The PDK used here is IHP SG13G2 with a modified .lib file: the timing, capacitance and power values were changed, while the .lef, .gds and wire RC files are unchanged. All results below are for the modified .lib, and differ from what the original PDK gives.

<file path="src/rtl/slurm16_memory_responder.sv">
// Memory responder: arbitrates one backing store between the CPU bus and a DMA master.
// Optional build macro SLURM16_MEM_STATS_EN adds the cpu_stall_count statistic.

module slurm16_memory_responder #(
    parameter int WAIT_STATES = 0,
    parameter int MAX_CPU_RUN = 4
) (
    input  logic        CLK,
    input  logic        RST,
    input  logic [14:0] memory_address,
    input  logic [15:0] memory_out,
    input  logic        memory_wr,
    input  logic [1:0]  memory_wr_mask,
    output logic [15:0] memory_in,
    output logic        memory_success,
    input  logic [14:0] dma_addr,
    input  logic [15:0] dma_wdata,
    input  logic        dma_req,
    input  logic        dma_wr,
    output logic [15:0] dma_rdata,
    output logic        dma_ack,
    output logic [14:0] mem_addr,
    output logic [15:0] mem_wdata,
    output logic        mem_wr,
    output logic [1:0]  mem_wr_mask,
    input  logic [15:0] mem_rdata,
    output logic [15:0] cpu_stall_count
);

    typedef enum logic [1:0] {
        IDLE,
        CPU_ACC,
        DMA_ACC
    } state_t;

    localparam int RUN_W = (MAX_CPU_RUN < 1) ? 1 : $clog2(MAX_CPU_RUN + 1);

    state_t           r_state;
    logic [3:0]       r_wait;
    logic [RUN_W-1:0] r_run;
    logic             r_is_wr;
    logic [14:0]      r_mem_addr;
    logic [15:0]      r_mem_wdata;
    logic             r_mem_wr;
    logic [1:0]       r_mem_wr_mask;

    logic w_done;
    logic w_capture;
    logic w_run_full;
    logic w_pick_dma;

    // Last cycle of an access: the wait counter has run down to zero.
    assign w_done     = (r_state != IDLE) && (r_wait == 4'd0);
    assign w_capture  = (r_state == IDLE) || w_done;
    assign w_pick_dma = dma_req && w_run_full;

    generate
        if (MAX_CPU_RUN == 0) begin : g_dma_first
            assign w_run_full = 1'b1;
        end else begin : g_dma_after_run
            assign w_run_full = (r_run >= RUN_W'(MAX_CPU_RUN));
        end
    endgenerate

    // NOTE: every register here is state, so all updates are non-blocking; blocking
    // assignments would let one branch see values written earlier in the same edge.
    always_ff @(posedge CLK or posedge RST) begin
        if (RST) begin
            r_state       <= IDLE;
            r_wait        <= 4'd0;
            r_run         <= '0;
            r_is_wr       <= 1'b0;
            r_mem_addr    <= 15'd0;
            r_mem_wdata   <= 16'd0;
            r_mem_wr      <= 1'b0;
            r_mem_wr_mask <= 2'b00;
        end else if (w_capture) begin
            r_wait <= 4'(WAIT_STATES);
            if (w_pick_dma) begin
                r_state       <= DMA_ACC;
                r_mem_addr    <= dma_addr;
                r_mem_wdata   <= dma_wdata;
                r_is_wr       <= dma_wr;
                r_mem_wr      <= dma_wr;
                r_mem_wr_mask <= 2'b11;
                r_run         <= '0;
            end else begin
                r_state       <= CPU_ACC;
                r_mem_addr    <= memory_address;
                r_mem_wdata   <= memory_out;
                r_is_wr       <= memory_wr;
                // A write with no byte enabled still completes but never strobes the store.
                r_mem_wr      <= memory_wr && (memory_wr_mask != 2'b00);
                r_mem_wr_mask <= memory_wr ? memory_wr_mask : 2'b11;
                if (!w_run_full) begin
                    r_run <= r_run + RUN_W'(1);
                end
            end
        end else begin
            r_wait <= r_wait - 4'd1;
        end
    end

    assign mem_addr    = r_mem_addr;
    assign mem_wdata   = r_mem_wdata;
    assign mem_wr      = r_mem_wr;
    assign mem_wr_mask = r_mem_wr_mask;

    // NOTE: completion flags decode registered state; read data must pass straight
    // through because the store answers asynchronously within the completion cycle.
    assign memory_success = w_done && (r_state == CPU_ACC);
    assign dma_ack        = w_done && (r_state == DMA_ACC);
    assign memory_in      = (memory_success && !r_is_wr) ? mem_rdata : 16'd0;
    assign dma_rdata      = (dma_ack && !r_is_wr) ? mem_rdata : 16'd0;

`ifdef SLURM16_MEM_STATS_EN
    logic [15:0] r_stall_count;

    always_ff @(posedge CLK or posedge RST) begin
        if (RST) begin
            r_stall_count <= 16'd0;
        end else if ((r_state == DMA_ACC) && (r_stall_count != 16'hFFFF)) begin
            r_stall_count <= r_stall_count + 16'd1;
        end
    end

    assign cpu_stall_count = r_stall_count;
`else
    assign cpu_stall_count = 16'd0;
`endif

endmodule

</file>
<file path="config.mk">
export PLATFORM = ihp-sg13g2
export DESIGN_NAME = slurm16_memory_responder
export DESIGN_NICKNAME = d
export VERILOG_FILES = /design/src/rtl/slurm16_memory_responder.sv
export SDC_FILE = /design/constraint.sdc
export NUM_CORES = 1
export LEC_CHECK = 0
export BUFFER_PORTS_ARGS = -buffer_cell sg13g2_buf_2
export CAP_MARGIN = 20
export CORE_MARGIN = 20
export CORE_UTILIZATION = 45
export DETAILED_ROUTE_END_ITERATION = 10
export LIB_FILES = /design/modified/sg13g2_stdcell_typ_1p20V_25C.lib
export PLACE_DENSITY = 0.82
export SETUP_SLACK_MARGIN = 0.4
export SLEW_MARGIN = 20
export SYNTH_ARGS = -nofsm -noshare
export SYNTH_HDL_FRONTEND = slang
export SYNTH_SLANG_ARGS = --single-unit
</file>
<file path="constraint.sdc">
create_clock -name CLK -period 1.07 [get_ports CLK]
set_clock_uncertainty 0.05 [all_clocks]
set_input_delay 0.1605 -clock CLK [delete_from_list [all_inputs] [get_ports CLK]]
set_output_delay 0.1605 -clock CLK [all_outputs]
set_load 0.02 [all_outputs]
</file>
<file path="ihp-sg13g2_excerpts/config.mk">
# From ihp-sg13g2/config.mk (excerpt)
# A value set with ?= is a default, which the design's own settings replace.
export DONT_USE_CELLS += \
sg13g2_lgcp_1 \
sg13g2_sighold \
sg13g2_slgcp_1 \
sg13g2_dfrbp_2
export IO_PLACER_V ?= Metal2
export IO_PLACER_H ?= Metal3
export MIN_ROUTING_LAYER    ?= Metal2
export MAX_ROUTING_LAYER    ?= Metal5
</file>
<file path="ihp-sg13g2_excerpts/tech.lef">
# From ihp-sg13g2/lef/sg13g2_tech.lef (excerpt)
LAYER Metal2
  TYPE ROUTING ;
  DIRECTION VERTICAL ;
  PITCH 0.48 ;
  WIDTH 0.20 ;
END Metal2
LAYER Metal3
  TYPE ROUTING ;
  DIRECTION HORIZONTAL ;
  PITCH 0.42 ;
  WIDTH 0.20 ;
END Metal3
LAYER Metal4
  TYPE ROUTING ;
  DIRECTION VERTICAL ;
  PITCH 0.48 ;
  WIDTH 0.20 ;
END Metal4
LAYER Metal5
  TYPE ROUTING ;
  DIRECTION HORIZONTAL ;
  PITCH 0.42 ;
  WIDTH 0.20 ;
END Metal5
# From ihp-sg13g2/lef/sg13g2_stdcell.lef (excerpt)
SITE CoreSite
  CLASS CORE ;
  SIZE 0.48 BY 3.78 ;
END CoreSite
</file>
<file path="ihp-sg13g2_excerpts/setRC.tcl">
# From ihp-sg13g2/setRC.tcl (excerpt)
# Resistance in kohm and capacitance in pF, per um of wire. Final timing uses extracted values instead.
set_layer_rc -layer Metal2 -resistance 2.53519E-03 -capacitance 1.69121E-04
set_layer_rc -layer Metal3 -resistance 1.54329E-03 -capacitance 1.82832E-04
set_layer_rc -layer Metal4 -resistance 6.31424E-04 -capacitance 1.66454E-04
set_layer_rc -layer Metal5 -resistance 6.84051E-04 -capacitance 8.57431E-05
set_wire_rc -signal -resistance 2.07259E-03 -capacitance 1.73072E-04
set_wire_rc -clock -resistance 2.48603E-03 -capacitance 1.44812E-04
</file>
<file path="ihp-sg13g2_excerpts/modified/cells.lib">
/* modified .lib (not the original values) */
/* Excerpt of the modified library that the flow read. It holds, for a selection of cell families,
   the type with the most total area after synthesis (run 1). Some cells of the worst setup path
   after layout (run 1) are included. Delay tables are given for some arcs of that path, cut to the
   rows and columns near its slews and loads. The other tables are samples, cut to their first index
   points. Everything else is left out. */
/* /design/modified/sg13g2_stdcell_typ_1p20V_25C.lib (modified) */
library (sg13g2_stdcell_typ_1p20V_25C) {
  delay_model : table_lookup;
  capacitive_load_unit (1,pf);
  leakage_power_unit : "1pW";
  time_unit : "1ns";
  voltage_unit : "1V";
  nom_voltage : 1.2;
  power_lut_template (POWER_7x7ds1) {
    variable_1 : input_transition_time;
    variable_2 : total_output_net_capacitance;
  }
  lu_table_template (TIMING_DELAY_7x7ds1) {
    variable_1 : input_net_transition;
    variable_2 : total_output_net_capacitance;
  }
  power_lut_template (passive_POWER_7x1ds1) {
    variable_1 : input_transition_time;
  }
  cell (sg13g2_a21oi_1) {
    area : 9.072;
    cell_leakage_power : 83.5682;
    pin (Y) {
      direction : "output";
      function : "!((A1*A2)+B1)";
      max_capacitance : 0.3;
      timing () {
        related_pin : "A1";
        timing_sense : negative_unate;
        timing_type : combinational;
        cell_rise (TIMING_DELAY_7x7ds1) {
          index_1 ("0.0186, 0.0966");
          index_2 ("0.001, 0.0234, 0.039");
          values ( \
            "0.0440956, 0.167981, 0.252612", \
            "0.0682889, 0.198492, 0.283522" \
          );
        }
      }
    }
    pin (A1) {
      direction : "input";
      capacitance : 0.00289336;
      rise_capacitance : 0.00286648;
      fall_capacitance : 0.00292024;
    }
    pin (A2) {
      direction : "input";
      capacitance : 0.00292751;
      rise_capacitance : 0.00297199;
      fall_capacitance : 0.00288303;
    }
    pin (B1) {
      direction : "input";
      capacitance : 0.00276316;
      rise_capacitance : 0.00283085;
      fall_capacitance : 0.00269548;
    }
  }
  cell (sg13g2_and2_1) {
    area : 9.072;
    cell_leakage_power : 118.345;
    pin (X) {
      direction : "output";
      function : "(A*B)";
      max_capacitance : 0.3;
      timing () {
        related_pin : "A";
        timing_sense : positive_unate;
        timing_type : combinational;
        cell_rise (TIMING_DELAY_7x7ds1) {
          index_1 ("0.0186, 0.0966, 0.174");
          index_2 ("0.001, 0.0234");
          values ( \
            "0.0470712, 0.0959082", \
            "0.0699259, 0.119454", \
            "0.0849238, 0.135038" \
          );
        }
      }
    }
    pin (A) {
      direction : "input";
      capacitance : 0.00226288;
      rise_capacitance : 0.00226449;
      fall_capacitance : 0.00226126;
    }
    pin (B) {
      direction : "input";
      capacitance : 0.00225715;
      rise_capacitance : 0.00230465;
      fall_capacitance : 0.00220964;
    }
  }
  cell (sg13g2_buf_1) {
    area : 7.2576;
    cell_leakage_power : 61.7775;
    pin (X) {
      direction : "output";
      function : "A";
      max_capacitance : 0.3;
    }
    pin (A) {
      direction : "input";
      capacitance : 0.00224076;
      rise_capacitance : 0.0022698;
      fall_capacitance : 0.00221171;
    }
  }
  cell (sg13g2_buf_2) {
    area : 9.072;
    pin (X) {
      direction : "output";
      function : "A";
      max_capacitance : 0.6;
      timing () {
        related_pin : "A";
        timing_sense : positive_unate;
        timing_type : combinational;
        cell_rise (TIMING_DELAY_7x7ds1) {
          index_1 ("0.0186, 0.0966");
          index_2 ("0.001, 0.0468, 0.078");
          values ( \
            "0.0308376, 0.0694111, 0.0934819", \
            "0.0514296, 0.0905977, 0.114642" \
          );
        }
        cell_fall (TIMING_DELAY_7x7ds1) {
          index_1 ("0.0186, 0.0966, 0.174");
          index_2 ("0.001, 0.0468");
          values ( \
            "0.0335762, 0.0674124", \
            "0.0535308, 0.088082", \
            "0.0666501, 0.102249" \
          );
        }
      }
    }
    pin (A) {
      direction : "input";
      capacitance : 0.00259307;
      rise_capacitance : 0.00263637;
      fall_capacitance : 0.00254976;
    }
  }
  cell (sg13g2_buf_8) {
    area : 23.5872;
    pin (X) {
      direction : "output";
      function : "A";
      max_capacitance : 2.4;
      timing () {
        related_pin : "A";
        timing_sense : positive_unate;
        timing_type : combinational;
        cell_fall (TIMING_DELAY_7x7ds1) {
          index_1 ("0.0186, 0.0966");
          index_2 ("0.001, 0.1872, 0.312");
          values ( \
            "0.0346724, 0.0707212, 0.0903661", \
            "0.0551089, 0.0918231, 0.111501" \
          );
        }
      }
    }
    pin (A) {
      direction : "input";
      capacitance : 0.00848012;
      rise_capacitance : 0.00862176;
      fall_capacitance : 0.00833849;
    }
  }
  cell (sg13g2_dfrbpq_1) {
    area : 48.9888;
    cell_leakage_power : 219.522;
    pin (Q) {
      direction : "output";
      function : "IQ";
      max_capacitance : 0.3;
    }
    pin (CLK) {
      direction : "input";
      capacitance : 0.00191108;
      rise_capacitance : 0.00204885;
      fall_capacitance : 0.00175034;
      internal_power () {
        rise_power (passive_POWER_7x1ds1) {
          index_1 ("0.0186, 0.0966");
          values ( \
            "0.00762229, 0.00735574" \
          );
        }
      }
    }
    pin (D) {
      direction : "input";
      capacitance : 0.000979538;
      rise_capacitance : 0.000972576;
      fall_capacitance : 0.000986507;
    }
    pin (RESET_B) {
      direction : "input";
      capacitance : 0.0035098;
      rise_capacitance : 0.00351665;
      fall_capacitance : 0.00350408;
    }
    ff (IQ,IQN) {
      clear : "RESET_B'";
      clocked_on : "CLK";
      next_state : "D";
    }
  }
  cell (sg13g2_dfrbpq_2) {
    area : 50.8032;
    pin (Q) {
      direction : "output";
      function : "IQ";
      max_capacitance : 0.6;
      timing () {
        related_pin : "CLK";
        timing_sense : non_unate;
        timing_type : rising_edge;
        cell_fall (TIMING_DELAY_7x7ds1) {
          index_1 ("0.0186, 0.0966");
          index_2 ("0.001, 0.0468, 0.078");
          values ( \
            "0.126765, 0.174168, 0.200813", \
            "0.155323, 0.202672, 0.229346" \
          );
        }
      }
    }
    pin (CLK) {
      direction : "input";
      capacitance : 0.00191755;
      rise_capacitance : 0.00205556;
      fall_capacitance : 0.00175654;
    }
    pin (D) {
      direction : "input";
      capacitance : 0.000982063;
      rise_capacitance : 0.000975198;
      fall_capacitance : 0.000988936;
    }
    pin (RESET_B) {
      direction : "input";
      capacitance : 0.0035402;
      rise_capacitance : 0.00354735;
      fall_capacitance : 0.00353424;
    }
    ff (IQ,IQN) {
      clear : "RESET_B'";
      clocked_on : "CLK";
      next_state : "D";
    }
  }
  cell (sg13g2_inv_1) {
    area : 5.4432;
    cell_leakage_power : 38.432;
    pin (Y) {
      direction : "output";
      function : "!(A)";
      max_capacitance : 0.3;
      timing () {
        related_pin : "A";
        timing_sense : negative_unate;
        timing_type : combinational;
        cell_rise (TIMING_DELAY_7x7ds1) {
          index_1 ("0.0186, 0.0966, 0.174");
          index_2 ("0.001, 0.0234");
          values ( \
            "0.0137783, 0.0568809", \
            "0.0266884, 0.0853439", \
            "0.0331377, 0.10789" \
          );
        }
      }
    }
    pin (A) {
      direction : "input";
      capacitance : 0.00240866;
      rise_capacitance : 0.00245213;
      fall_capacitance : 0.0023652;
    }
  }
  cell (sg13g2_mux2_1) {
    area : 18.144;
    cell_leakage_power : 162.584;
    pin (X) {
      direction : "output";
      function : "(!S*A0)+(S*A1)";
      max_capacitance : 0.3;
      timing () {
        related_pin : "A0";
        timing_sense : positive_unate;
        timing_type : combinational;
        cell_rise (TIMING_DELAY_7x7ds1) {
          index_1 ("0.0186, 0.0966");
          index_2 ("0.001, 0.0234, 0.039");
          values ( \
            "0.0513233, 0.0972002, 0.126037", \
            "0.0743939, 0.120487, 0.149386" \
          );
        }
      }
      internal_power () {
        related_pin : "S";
        rise_power (POWER_7x7ds1) {
          index_1 ("0.0186, 0.0966, 0.174");
          index_2 ("0.001, 0.0234");
          values ( \
            "0.00662604, 0.00690388", \
            "0.00655936, 0.00682311", \
            "0.00653659, 0.00674865" \
          );
        }
      }
    }
    pin (A0) {
      direction : "input";
      capacitance : 0.00266933;
      rise_capacitance : 0.00271009;
      fall_capacitance : 0.00262856;
    }
    pin (A1) {
      direction : "input";
      capacitance : 0.00276923;
      rise_capacitance : 0.00280982;
      fall_capacitance : 0.00272863;
    }
    pin (S) {
      direction : "input";
      capacitance : 0.0048483;
      rise_capacitance : 0.00489273;
      fall_capacitance : 0.00480387;
    }
  }
  cell (sg13g2_nand2b_1) {
    area : 9.072;
    cell_leakage_power : 83.6017;
    pin (Y) {
      direction : "output";
      function : "!(!A_N*B)";
      max_capacitance : 0.3;
    }
    pin (A_N) {
      direction : "input";
      capacitance : 0.00183859;
      rise_capacitance : 0.00186312;
      fall_capacitance : 0.00181405;
    }
    pin (B) {
      direction : "input";
      capacitance : 0.0024808;
      rise_capacitance : 0.00257784;
      fall_capacitance : 0.00238377;
    }
  }
  cell (sg13g2_nand3b_1) {
    area : 12.7008;
    pin (Y) {
      direction : "output";
      function : "!(!A_N*B*C)";
      max_capacitance : 0.3;
      timing () {
        related_pin : "C";
        timing_sense : negative_unate;
        timing_type : combinational;
        cell_fall (TIMING_DELAY_7x7ds1) {
          index_1 ("0.0186, 0.0966");
          index_2 ("0.001, 0.0234");
          values ( \
            "0.060837, 0.198274", \
            "0.0860739, 0.229221" \
          );
        }
      }
    }
    pin (A_N) {
      direction : "input";
      capacitance : 0.0018225;
      rise_capacitance : 0.00184707;
      fall_capacitance : 0.00179792;
    }
    pin (B) {
      direction : "input";
      capacitance : 0.00243793;
      rise_capacitance : 0.00252461;
      fall_capacitance : 0.00235125;
    }
    pin (C) {
      direction : "input";
      capacitance : 0.00245167;
      rise_capacitance : 0.00255114;
      fall_capacitance : 0.00235219;
    }
  }
  cell (sg13g2_nor2_1) {
    area : 7.2576;
    cell_leakage_power : 33.1694;
    pin (Y) {
      direction : "output";
      function : "!(A+B)";
      max_capacitance : 0.3;
      internal_power () {
        related_pin : "B";
        rise_power (POWER_7x7ds1) {
          index_1 ("0.0186, 0.0966, 0.174");
          index_2 ("0.001, 0.0234");
          values ( \
            "0.0013741, 0.00163111", \
            "0.00132278, 0.0014753", \
            "0.00141757, 0.00146169" \
          );
        }
      }
    }
    pin (A) {
      direction : "input";
      capacitance : 0.0022501;
      rise_capacitance : 0.00222901;
      fall_capacitance : 0.00227119;
    }
    pin (B) {
      direction : "input";
      capacitance : 0.0021601;
      rise_capacitance : 0.00221465;
      fall_capacitance : 0.00210555;
    }
  }
  cell (sg13g2_nor2_2) {
    area : 10.8864;
    pin (Y) {
      direction : "output";
      function : "!(A+B)";
      max_capacitance : 0.3;
      timing () {
        related_pin : "B";
        timing_sense : negative_unate;
        timing_type : combinational;
        cell_rise (TIMING_DELAY_7x7ds1) {
          index_1 ("0.0186, 0.0966, 0.174");
          index_2 ("0.001, 0.0234");
          values ( \
            "0.0192578, 0.0615767", \
            "0.0319826, 0.08261", \
            "0.0385305, 0.1002" \
          );
        }
      }
    }
    pin (A) {
      direction : "input";
      capacitance : 0.00429446;
      rise_capacitance : 0.00426062;
      fall_capacitance : 0.00432829;
    }
    pin (B) {
      direction : "input";
      capacitance : 0.0041472;
      rise_capacitance : 0.00425583;
      fall_capacitance : 0.00403856;
    }
  }
  cell (sg13g2_nor4_2) {
    area : 21.7728;
    pin (Y) {
      direction : "output";
      function : "!(A+B+C+D)";
      max_capacitance : 0.6;
      timing () {
        related_pin : "A";
        timing_sense : negative_unate;
        timing_type : combinational;
        cell_rise (TIMING_DELAY_7x7ds1) {
          index_1 ("0.0186, 0.0966");
          index_2 ("0.001, 0.0468");
          values ( \
            "0.0689465, 0.239391", \
            "0.0847292, 0.255514" \
          );
        }
      }
    }
    pin (A) {
      direction : "input";
      capacitance : 0.00426157;
      rise_capacitance : 0.00421234;
      fall_capacitance : 0.0043108;
    }
    pin (B) {
      direction : "input";
      capacitance : 0.0042307;
      rise_capacitance : 0.00421786;
      fall_capacitance : 0.00424353;
    }
    pin (C) {
      direction : "input";
      capacitance : 0.00419732;
      rise_capacitance : 0.00421811;
      fall_capacitance : 0.00417654;
    }
    pin (D) {
      direction : "input";
      capacitance : 0.00409514;
      rise_capacitance : 0.00423182;
      fall_capacitance : 0.00395845;
    }
  }
  cell (sg13g2_o21ai_1) {
    area : 9.072;
    cell_leakage_power : 64.5864;
    pin (Y) {
      direction : "output";
      function : "!((A1+A2)*B1)";
      max_capacitance : 0.3;
      timing () {
        related_pin : "A1";
        timing_sense : negative_unate;
        timing_type : combinational;
        cell_rise (TIMING_DELAY_7x7ds1) {
          index_1 ("0.0186, 0.0966, 0.174");
          index_2 ("0.001, 0.0234, 0.039");
          values ( \
            "0.0601573, 0.201264, 0.297886", \
            "0.0858135, 0.230429, 0.327305", \
            "0.102496, 0.255389, 0.352619" \
          );
        }
      }
    }
    pin (A1) {
      direction : "input";
      capacitance : 0.0028321;
      rise_capacitance : 0.00290991;
      fall_capacitance : 0.00275429;
    }
    pin (A2) {
      direction : "input";
      capacitance : 0.0028061;
      rise_capacitance : 0.00296313;
      fall_capacitance : 0.00264907;
    }
    pin (B1) {
      direction : "input";
      capacitance : 0.00269609;
      rise_capacitance : 0.00277168;
      fall_capacitance : 0.0026205;
    }
  }
  cell (sg13g2_or2_1) {
    area : 9.072;
    cell_leakage_power : 58.5964;
    pin (X) {
      direction : "output";
      function : "(A+B)";
      max_capacitance : 0.3;
      timing () {
        related_pin : "A";
        timing_sense : positive_unate;
        timing_type : combinational;
        cell_rise (TIMING_DELAY_7x7ds1) {
          index_1 ("0.0186, 0.0966, 0.174");
          index_2 ("0.001, 0.0234");
          values ( \
            "0.05073, 0.110107", \
            "0.0841774, 0.144025", \
            "0.105747, 0.166378" \
          );
        }
      }
    }
    pin (A) {
      direction : "input";
      capacitance : 0.00170344;
      rise_capacitance : 0.00169692;
      fall_capacitance : 0.00170995;
    }
    pin (B) {
      direction : "input";
      capacitance : 0.00158501;
      rise_capacitance : 0.00162078;
      fall_capacitance : 0.00154924;
    }
  }
  cell (sg13g2_tielo) {
    area : 7.2576;
    cell_leakage_power : 24.8746;
    pin (L_LO) {
      direction : "output";
      function : "0";
    }
  }
  cell (sg13g2_xor2_1) {
    area : 14.5152;
    cell_leakage_power : 129.372;
    pin (X) {
      direction : "output";
      function : "(A^B)";
      max_capacitance : 0.3;
      timing () {
        related_pin : "A";
        timing_sense : non_unate;
        timing_type : combinational;
        cell_rise (TIMING_DELAY_7x7ds1) {
          index_1 ("0.0186, 0.0966, 0.174");
          index_2 ("0.001, 0.0234");
          values ( \
            "0.0411083, 0.133467", \
            "0.0611377, 0.156637", \
            "0.073395, 0.176141" \
          );
        }
      }
    }
    pin (A) {
      direction : "input";
      capacitance : 0.00402169;
      rise_capacitance : 0.00406955;
      fall_capacitance : 0.00397382;
    }
    pin (B) {
      direction : "input";
      capacitance : 0.00359493;
      rise_capacitance : 0.00365174;
      fall_capacitance : 0.00353812;
    }
  }
}
</file>
# results with the modified .lib
# Cells and area after synthesis (run 1), for the excerpt's cell types
# synth_cell_usage
cell_type	count	area_um2
dfrbpq_1	44	2155.5
mux2_1	63	1143.1
nor2_1	40	290.3
buf_1	24	174.2
nand2b_1	16	145.2
buf_8	3	70.8
a21oi_1	5	45.4
o21ai_1	5	45.4
inv_1	8	43.5
nand3b_1	2	25.4
nor4_2	1	21.8
buf_2	2	18.1
xor2_1	1	14.5
and2_1	1	9.1
or2_1	1	9.1
tielo	1	7.3
other types (7)	19	181.4
all cells	236	4399.8

# Worst setup path after layout (run 1), arc by arc
# Extracted parasitics: loads include the wires, and delays are computed at the effective capacitance, not at the whole load.
# layout_path_start
path_type	reg-to-output
launch_clk_at_ns	0.1130
# layout_arcs
cell_type	pins	edge_in_out	input_wire_delay_ns	in_slew_ns	load_cap_pF	arc_delay_ns
dfrbpq_2	CLK->Q	rise->fall	0.0000	0.0215	0.0098	0.1369
nor4_2	A->Y	fall->rise	0.0001	0.0219	0.0046	0.0829
buf_2	A->X	rise->rise	0.0000	0.0622	0.0190	0.0575
nand3b_1	C->Y	rise->fall	0.0003	0.0273	0.0031	0.0768
buf_2	A->X	fall->fall	0.0000	0.0568	0.0339	0.0676
buf_8	A->X	fall->fall	0.0003	0.0354	0.0345	0.0455
nor2_2	B->Y	fall->rise	0.0003	0.0154	0.0077	0.0313
buf_2	A->X	rise->rise	0.0001	0.0336	0.0234	0.0535
# layout_capture
t_arrival_ns	0.6665
required_time_ns	0.8595
slack_ns	0.1930

# results with the modified .lib
==> results of run 1 <==
==> state kept, by name, summed over array words and instances (netlist names) <==
name / flops
mem_addr: 15
r_run: 3
mem_wr: 1
r_is_wr: 1
mem_wr_mask: 2
mem_wdata: 16
r_state: 2
r_wait: 4
==> repair_timing <==
action                     in CTS  in global routing
gates resized for setup        55                 34
pin swaps                      12                 10
setup buffers                  12                  9
setup endpoints to repair      68                 76
==> routing by layer <==
metal / vias to the layer above / GRT usage / part of all wire
Metal3: 37 / 0.1340 / 0.45
Metal5: - / 0 / 0.00025
Metal1: 1187 / - / -
Metal4: 2 / 0.005532 / 0.017
Metal2: 1012 / 0.1962 / 0.53
==> synthesized netlist by cell type, drive strengths merged <==
library cell	n	area [sq um]
mux2	63	1143
dfrbpq	44	2156
nor2	40	290.3
buf	30	277.6
nand2b	16	145.2
inv	8	43.55
nand2	6	43.55
a21oi	5	45.36
nor3	5	45.36
o21ai	5	45.36
a21o	3	38.10
a22oi	2	21.70
nand3b	2	25.40
and2	1	9.072
nand3	1	9.072
nor2b	1	9.072
nor4	1	21.77
or2	1	9.072
tielo	1	7.258
xor2	1	14.52
==> cell usage in the layout (no fill, tap or decap), drive strengths merged <==
cell type / n
nand2: 6
nor3: 5
nand2b: 16
a21o: 3
mux2: 63
nand3b: 2
dfrbpq: 44
nand3: 1
a22oi: 2
inv: 8
a21oi: 5
tielo: 16
and2: 1
o21ai: 5
or2: 1
nor4: 1
nor2: 40
buf: 213
nor2b: 1
xor2: 1
==> power by group <==
part	switching [mW]	internal [mW]	total (mW)
Combinational	0.797	0.642	1.44
Sequential	0.126	1.79	1.91
Clock	0.311	0.245	0.556
==> kinds of logic after synthesis <==
logic type	after synthesis	synth area share
AOI/OAI and AO/OA	15	0.03421
xor gates and xnor gates	1	0.003299
buffers and inverters	38	0.07299
DFF	44	0.4899
muxes	63	0.2598
other	1	0.001650
and+or+nand+nor	74	0.1381
==> path summary, 6_finish.rpt <==
kind | slack [ps] | cells after the start | to
hold / removal | 130 | 3 | mem_wr_mask[1]
setup / recovery | 190 | 7 | dma_rdata[6]
setup reg to reg | 290 | 7 | r_run[2]
max in group asynchronous | 560 | 5 | mem_addr[4]
min in group asynchronous | 150 | 2 | mem_wdata[13]
hold reg to reg | 150 | 1 | r_wait[0]
==> per-stage QoR <==
| stage | std cells | instance area [sq um] | hold WS (ps) | worst slack, ps |
|---|---|---|---|---|
| final | 434 | 6929 | 126.8 | 193.0 |
| after global routing | 434 | 6929 | 122.9 | 144.0 |
| after CTS | 425 | 6548 | 120.9 | 187.5 |
| after detailed placement | 397 | 5873 | 149.2 | 222.6 |
| after global placement | 397 | 5873 | 146.6 | 249.0 |
| after floorplan | 251 | 4632 | 137.0 | 375.9 |
==> final cells by class <==
class / count / area, sq um / share of cell area
sequential: 44 / 2165 / 0.3124
tie: 16 / 116.1 / 0.01676
clock buffer: 16 / 181.4 / 0.02618
multi-input combinational: 153 / 2048 / 0.2956
inverter: 8 / 56.25 / 0.008117
timing repair buffer: 197 / 2362 / 0.3409
==> worst max-delay path: cells and delay by family (launching register included) <==
kind | cells | cell delay [ps]
flops | 1 | 140
buf+inv | 4 | 230
simple gates | 3 | 190
==> flow_summary_export.csv, run 1 <==
group,metric,value,unit
placed_design,buffer_ports.inserted,152,
setup_path,timing.critical_path.from,"r_wait[3]",
timing,max_freq,1.140,GHz
setup_path,worst_path_max_fanout,5,
setup_path,crit_path_start_kind,"register",
routing,detail_route.first_pass.iterations,4,
clock_network,cts.reportedPaths.clkPinSlew,20,ps
yosys,post_synth_num_cell_types,23,
yosys,instance_count_of_the_mapped_netlist,236,
yosys,synth.yosys.seq_area_share,0.4899,
clock_network,clock_latency,110,ps
global_routing,grt_first_pass_wirelength,17.21,mm
global_routing,global_route.usage.total,0.08191,
routing,detailroute.via_count,2238,
timing,timing.final.crit_share,0.8196,
timing,min_period,877.0,ps
final_layout,layout-drive-gt1-share,0.5438,
final_layout,diodes,0,
die,taps,0,
die,core_region_area,9299,sq um
pwr,cellLeakagePower,107.8,nW
die,die_area,19290,sq um
pwr,power.density,564.2,nW/um^2
die,placementRows,25,
clock_network,clock_sink_count,44,
die,num_io_pins,169,
yosys,synth-seq-cells,44,
clock_network,clk_path_buf_depth,2,
run_status,status,"complete, no violations",
placed_design,hpwl,9.507,mm
yosys,post_synth.cell_area_avg,18.64,sq um
timing,drv_fanout,0,
global_routing,largest_net_degree_at_the_start_of_global_routing,9,
global_routing,globalRoute.totalOverflow,0,
final_layout,n_fill_cell,365,
clock_network,h-tree-depth,3,
timing,totalNegativeSetupSlack,0,ps
setup_path,worst-setup-path-type,"register to primary output",
routing,wirelength,12.19,mm
die,start_util,0.4732,
timing,worstMarginPinSlew,163.9,ps
routing,routedLengthmetal2,6.468,mm
die,die_height,138.9,um
routing,drt.antenna.violating_nets,0,
timing,slew_headroom,0.9346,
setup_path,rr_startpoint,"r_wait[3]",
pwr,power_consumption,3.909,mW
timing,rsz_0062_raised_after_global_routing,"yes",
clock_network,tritoncts_clock_tree,"built",
yosys,synth_area,4400,sq um
die,floorplan.die.width,138.9,um
clock_network,cts.hold.buffers_added,0,
routing,routed-wl-metal4,202,um
yosys,synth.yosys.warnings,1,
routing,post-route-drc-count,0,
placed_design,place.gp.congestion,0.6089,
routing,dr_wl_metal3,5.517,mm
global_routing,grt_antenna_before_repair,0,
setup_path,worst_ep_required_time,860,ps
setup_path,slowest_stage_delay_cp,140,ps
routing,dr.first_iter.drc_count,54,
routing,wl_per_cell,28.09,um
pwr,worst_ir_drop_vdd,4.636,mV
setup_path,worst-endpoint-arrival,670,ps
final_layout,area_growth,57.48,%
global_routing,grt_pass1_vias,2392,
setup_path,cp_slowest_cell,"sg13g2_dfrbpq_2",
timing,hold_viol,0,
setup_path,endpoint_class_of_the_critical_path,"primary output",
timing,slew_viol_final,0,
setup_path,path_common_cell,"sg13g2_buf_2",
routing,vias_per_cell,5.157,
min_path,timing.hold.worst.class,"primary input to register",
flow_run,maxCapViolations,0,
clock_network,cts.root.buffer_cell,"sg13g2_buf_4",
final_layout,final_core_util,0.7452,
final_layout,finish.net_count,514,
clock_network,cts_buffers,9,
setup_path,cell_by_cell_trace_of_the_critical_path,"nor4_2 > buf_2 > nand3b_1 > buf_2 > buf_8 > nor2_2 > buf_2",
min_path,worst_hold_startpoint,"memory_wr_mask[1]",
timing,setup-violations-final,0,
No activity file was read; power rests on OpenSTA's default activity.
==> run 2: changes to the inputs <==
--- a/config.mk
+++ b/config.mk
@@ -5,13 +5,14 @@
 export SDC_FILE = /design/constraint.sdc
 export NUM_CORES = 1
 export LEC_CHECK = 0
+export ABC_AREA = 1
 export BUFFER_PORTS_ARGS = -buffer_cell sg13g2_buf_2
 export CAP_MARGIN = 20
 export CORE_MARGIN = 20
-export CORE_UTILIZATION = 45
+export CORE_UTILIZATION = 43
 export DETAILED_ROUTE_END_ITERATION = 10
 export LIB_FILES = /design/modified/sg13g2_stdcell_typ_1p20V_25C.lib
-export PLACE_DENSITY = 0.82
+export PLACE_DENSITY = 0.79
 export SETUP_SLACK_MARGIN = 0.4
 export SLEW_MARGIN = 20
 export SYNTH_ARGS = -nofsm -noshare
==> constraint.sdc (replaced) <==
create_clock -name CLK -period 0.8 [get_ports CLK]
set_clock_uncertainty 0.05 [all_clocks]
set_input_delay 0.12 -clock CLK [delete_from_list [all_inputs] [get_ports CLK]]
set_output_delay 0.12 -clock CLK [all_outputs]
set_load 0.02 [all_outputs]
# results with the modified .lib
==> flow_summary_export.csv, run 2 <==
group,metric,value,unit
setup_path,worst_path_max_fanout,8,
min_path,timing.hold.worst.class,"primary input to asynchronous set/reset pin",
die,floorplan.die.width,148.0,um
routing,detail_route.first_pass.iterations,4,
yosys,synth.yosys.warnings,1,
final_layout,layout-drive-gt1-share,0.5840,
yosys,synth-xor-area-share,0.002893,
die,die_area,21910,sq um
timing,rsz_0062_raised_after_global_routing,"yes",
routing,vias_per_cell,5.306,
routing,drt.antenna.violating_nets,0,
die,placementRows,27,
final_layout,layout_common_cells,"sg13g2_buf_2 (153), sg13g2_buf_1 (82), sg13g2_nor2b_1 (68)",
final_layout,area_growth,69.04,%
pwr,worst_ir_drop_vdd,9.862,mV
setup_path,worstRegToRegCells,12,
timing,setup-violations-final,0,
setup_path,crit_path_start_kind,"register",
placed_design,buffer_ports.inserted,152,
setup_path,reg2reg_to,"r_is_wr",
yosys,post_synth_and_or_nand_nor_area_fraction,0.4405,
final_layout,mostFrequentLayoutCell,"sg13g2_buf_2",
yosys,ys_dominant_reg_cell,"sg13g2_dfrbpq_1",
routing,dr.first_iter.drc_count,178,
die,num_io_pins,169,
timing,max_freq,1.293,GHz
clock_network,h-tree-depth,3,
timing,slew_viol_final,0,
timing,drv_fanout,0,
final_layout,diodes,0,
routing,wirelength,16.70,mm
setup_path,worst_ep_required_time,630,ps
yosys,yosys.area.top_type_share,0.4297,
clock_network,cts_buffers,9,
timing,worstMarginPinSlew,136.8,ps
placed_design,place.gp.congestion,0.6033,
run_status,status,"complete, no violations",
die,core_region_area,10970,sq um
setup_path,worst-endpoint-arrival,600,ps
setup_path,endpoint_class_of_the_critical_path,"primary output",
clock_network,clk_path_buf_depth,2,
clock_network,tritoncts_clock_tree,"built",
setup_path,worst-setup-path-type,"register to primary output",
setup_path,rr_startpoint,"r_state[0]",
yosys,synth_area,5017,sq um
global_routing,globalRoute.totalOverflow,0,
yosys,post_synth_num_cell_types,21,
yosys,synth.area.mux_share,0,
placed_design,hpwl,11.97,mm
flow_run,maxCapViolations,0,
yosys,synth-seq-cells,44,
setup_path,ff2ff_setup_slack,80,ps
final_layout,largest_register_ff_count,16,
yosys,synth_top_area_cell,"sg13g2_dfrbpq_1",
yosys,post_synth.cell_area_avg,13.90,sq um
routing,wl_per_cell,26.72,um
yosys,yosys-top-cells-area,"sg13g2_dfrbpq_1 (43%), sg13g2_nor2b_1 (13%), sg13g2_nor2_2 (9.1%), sg13g2_nor2_1 (7.1%), sg13g2_nor4_1 (6.9%)",
die,die_height,148.0,um
clock_network,cts.root.buffer_cell,"sg13g2_buf_4",
timing,timing.final.ws_setup,26.59,ps
clock_network,clock_sink_count,44,
yosys,synth.yosys.seq_area_share,0.4297,
yosys,largest_family_of_logic_cells_by_synthesized_area,"simple AND/OR/NAND/NOR gates",
timing,totalNegativeSetupSlack,0,ps
timing,fin_hold_ws,99.74,ps
clock_network,cts.reportedPaths.clkPinSlew,20,ps
global_routing,global_route.usage.total,0.09642,
global_routing,grt_first_pass_wirelength,23.53,mm
yosys,synth_compound_area_frac,0.003617,
global_routing,grt_pass1_vias,3262,
clock_network,clock_latency,110,ps
yosys,instance_count_of_the_mapped_netlist,361,
yosys,synth.most_common_cell,"sg13g2_nor2b_1",
die,start_util,0.4572,
routing,detailroute.via_count,3316,
routing,post-route-drc-count,0,
final_layout,finish.net_count,708,
pwr,cellLeakagePower,109.6,nW
global_routing,largest_net_degree_at_the_start_of_global_routing,9,
timing,slew_headroom,0.9455,
timing,min_period,773.4,ps
timing,timing.final.crit_share,0.9668,
timing,hold_viol,0,
pwr,power.density,1217,nW/um^2
yosys,synth_commonest_cells,"sg13g2_nor2b_1 (71), sg13g2_nor2_1 (49), sg13g2_dfrbpq_1 (44)",
global_routing,grt_antenna_before_repair,0,
placed_design,post-place-ws,55.69,ps
die,taps,0,
run 2: how the worst max path moves through the flow:
stage,start,end,slack [ps]
5_1_grt,r_wait[1],dma_rdata[8],-20
4_1_cts,r_wait[1],dma_rdata[14],40
3_5_place_dp,r_run[2],mem_addr[7],60
2_1_floorplan,r_wait[1],dma_rdata[0],160
3_3_place_gp,r_wait[1],mem_addr[10],130
6_report,r_wait[2],dma_rdata[8],30
run 2: kinds of logic (layout without fill, tap and decap cells):
| kind of cell | after synthesis | count (layout) |
|---|---|---|
| flip-flops | 44 | 44 |
| XOR/XNOR | 1 | 1 |
| AND/OR/NAND/NOR | 237 | 237 |
| other | 1 | 16 |
| AO/OA/AOI/OAI | 2 | 2 |
| buffers and inverters | 76 | 325 |
run 2: metal layers:
layer | wire length, um | vias up | global-route usage
Metal1 | - | 1677 | -
Metal4 | 728 | 0 | 0
Metal5 | 0 | - | 0
Metal3 | 6701 | 111 | 0.1457
Metal2 | 9269 | 1528 | 0.2534
run 2: repair_timing:
item                       4_1_cts  5_1_grt
hold buffers                     0        0
setup buffers                   49       24
pin swaps                        5        3
setup endpoints to repair      127      117
resized for setup               84       47
run 2: area by class of cell:
| cell class | count | area (sq um) |
|---|---|---|
| Multi-Input combinational cell | 240 | 2896 |
| Timing Repair Buffer | 274 | 2878 |
| Fill cell | 454 | 2493 |
| Sequential cell | 44 | 2201 |
| Inverter | 38 | 230.4 |
| Clock buffer | 13 | 159.7 |
| Tie cell | 16 | 116.1 |
run 2: critical path, cell delays in order, from the launching register on:
cell and delay (ps):
sg13g2_dfrbpq_1 130, sg13g2_nor3_2 60, sg13g2_inv_2 30, sg13g2_nor2_2 40, sg13g2_inv_4 30, sg13g2_buf_8 50, sg13g2_buf_2 40, sg13g2_nor4_2 50
sg13g2_buf_2 60
run 2: power breakdown:
part / internal (mW) / switching, mW / total [mW]
Clock: 0.301 / 0.407 / 0.708
Combinational: 2.48 / 3.55 / 6.03
Sequential: 3.11 / 0.470 / 3.58
Total: 5.89 / 4.43 / 10.3
run 2: per-stage QoR:
stage	total power, mW	area, sq um	util	std cells
6_report	10.32	8481	0.7728	625
3_3_place_gp	7.405	7034	0.6410	537
5_1_grt	11.05	8481	0.7728	625
3_5_place_dp	7.598	7049	0.6424	539
2_1_floorplan	6.396	5735	-	376
4_1_cts	9.457	8040	0.7326	601
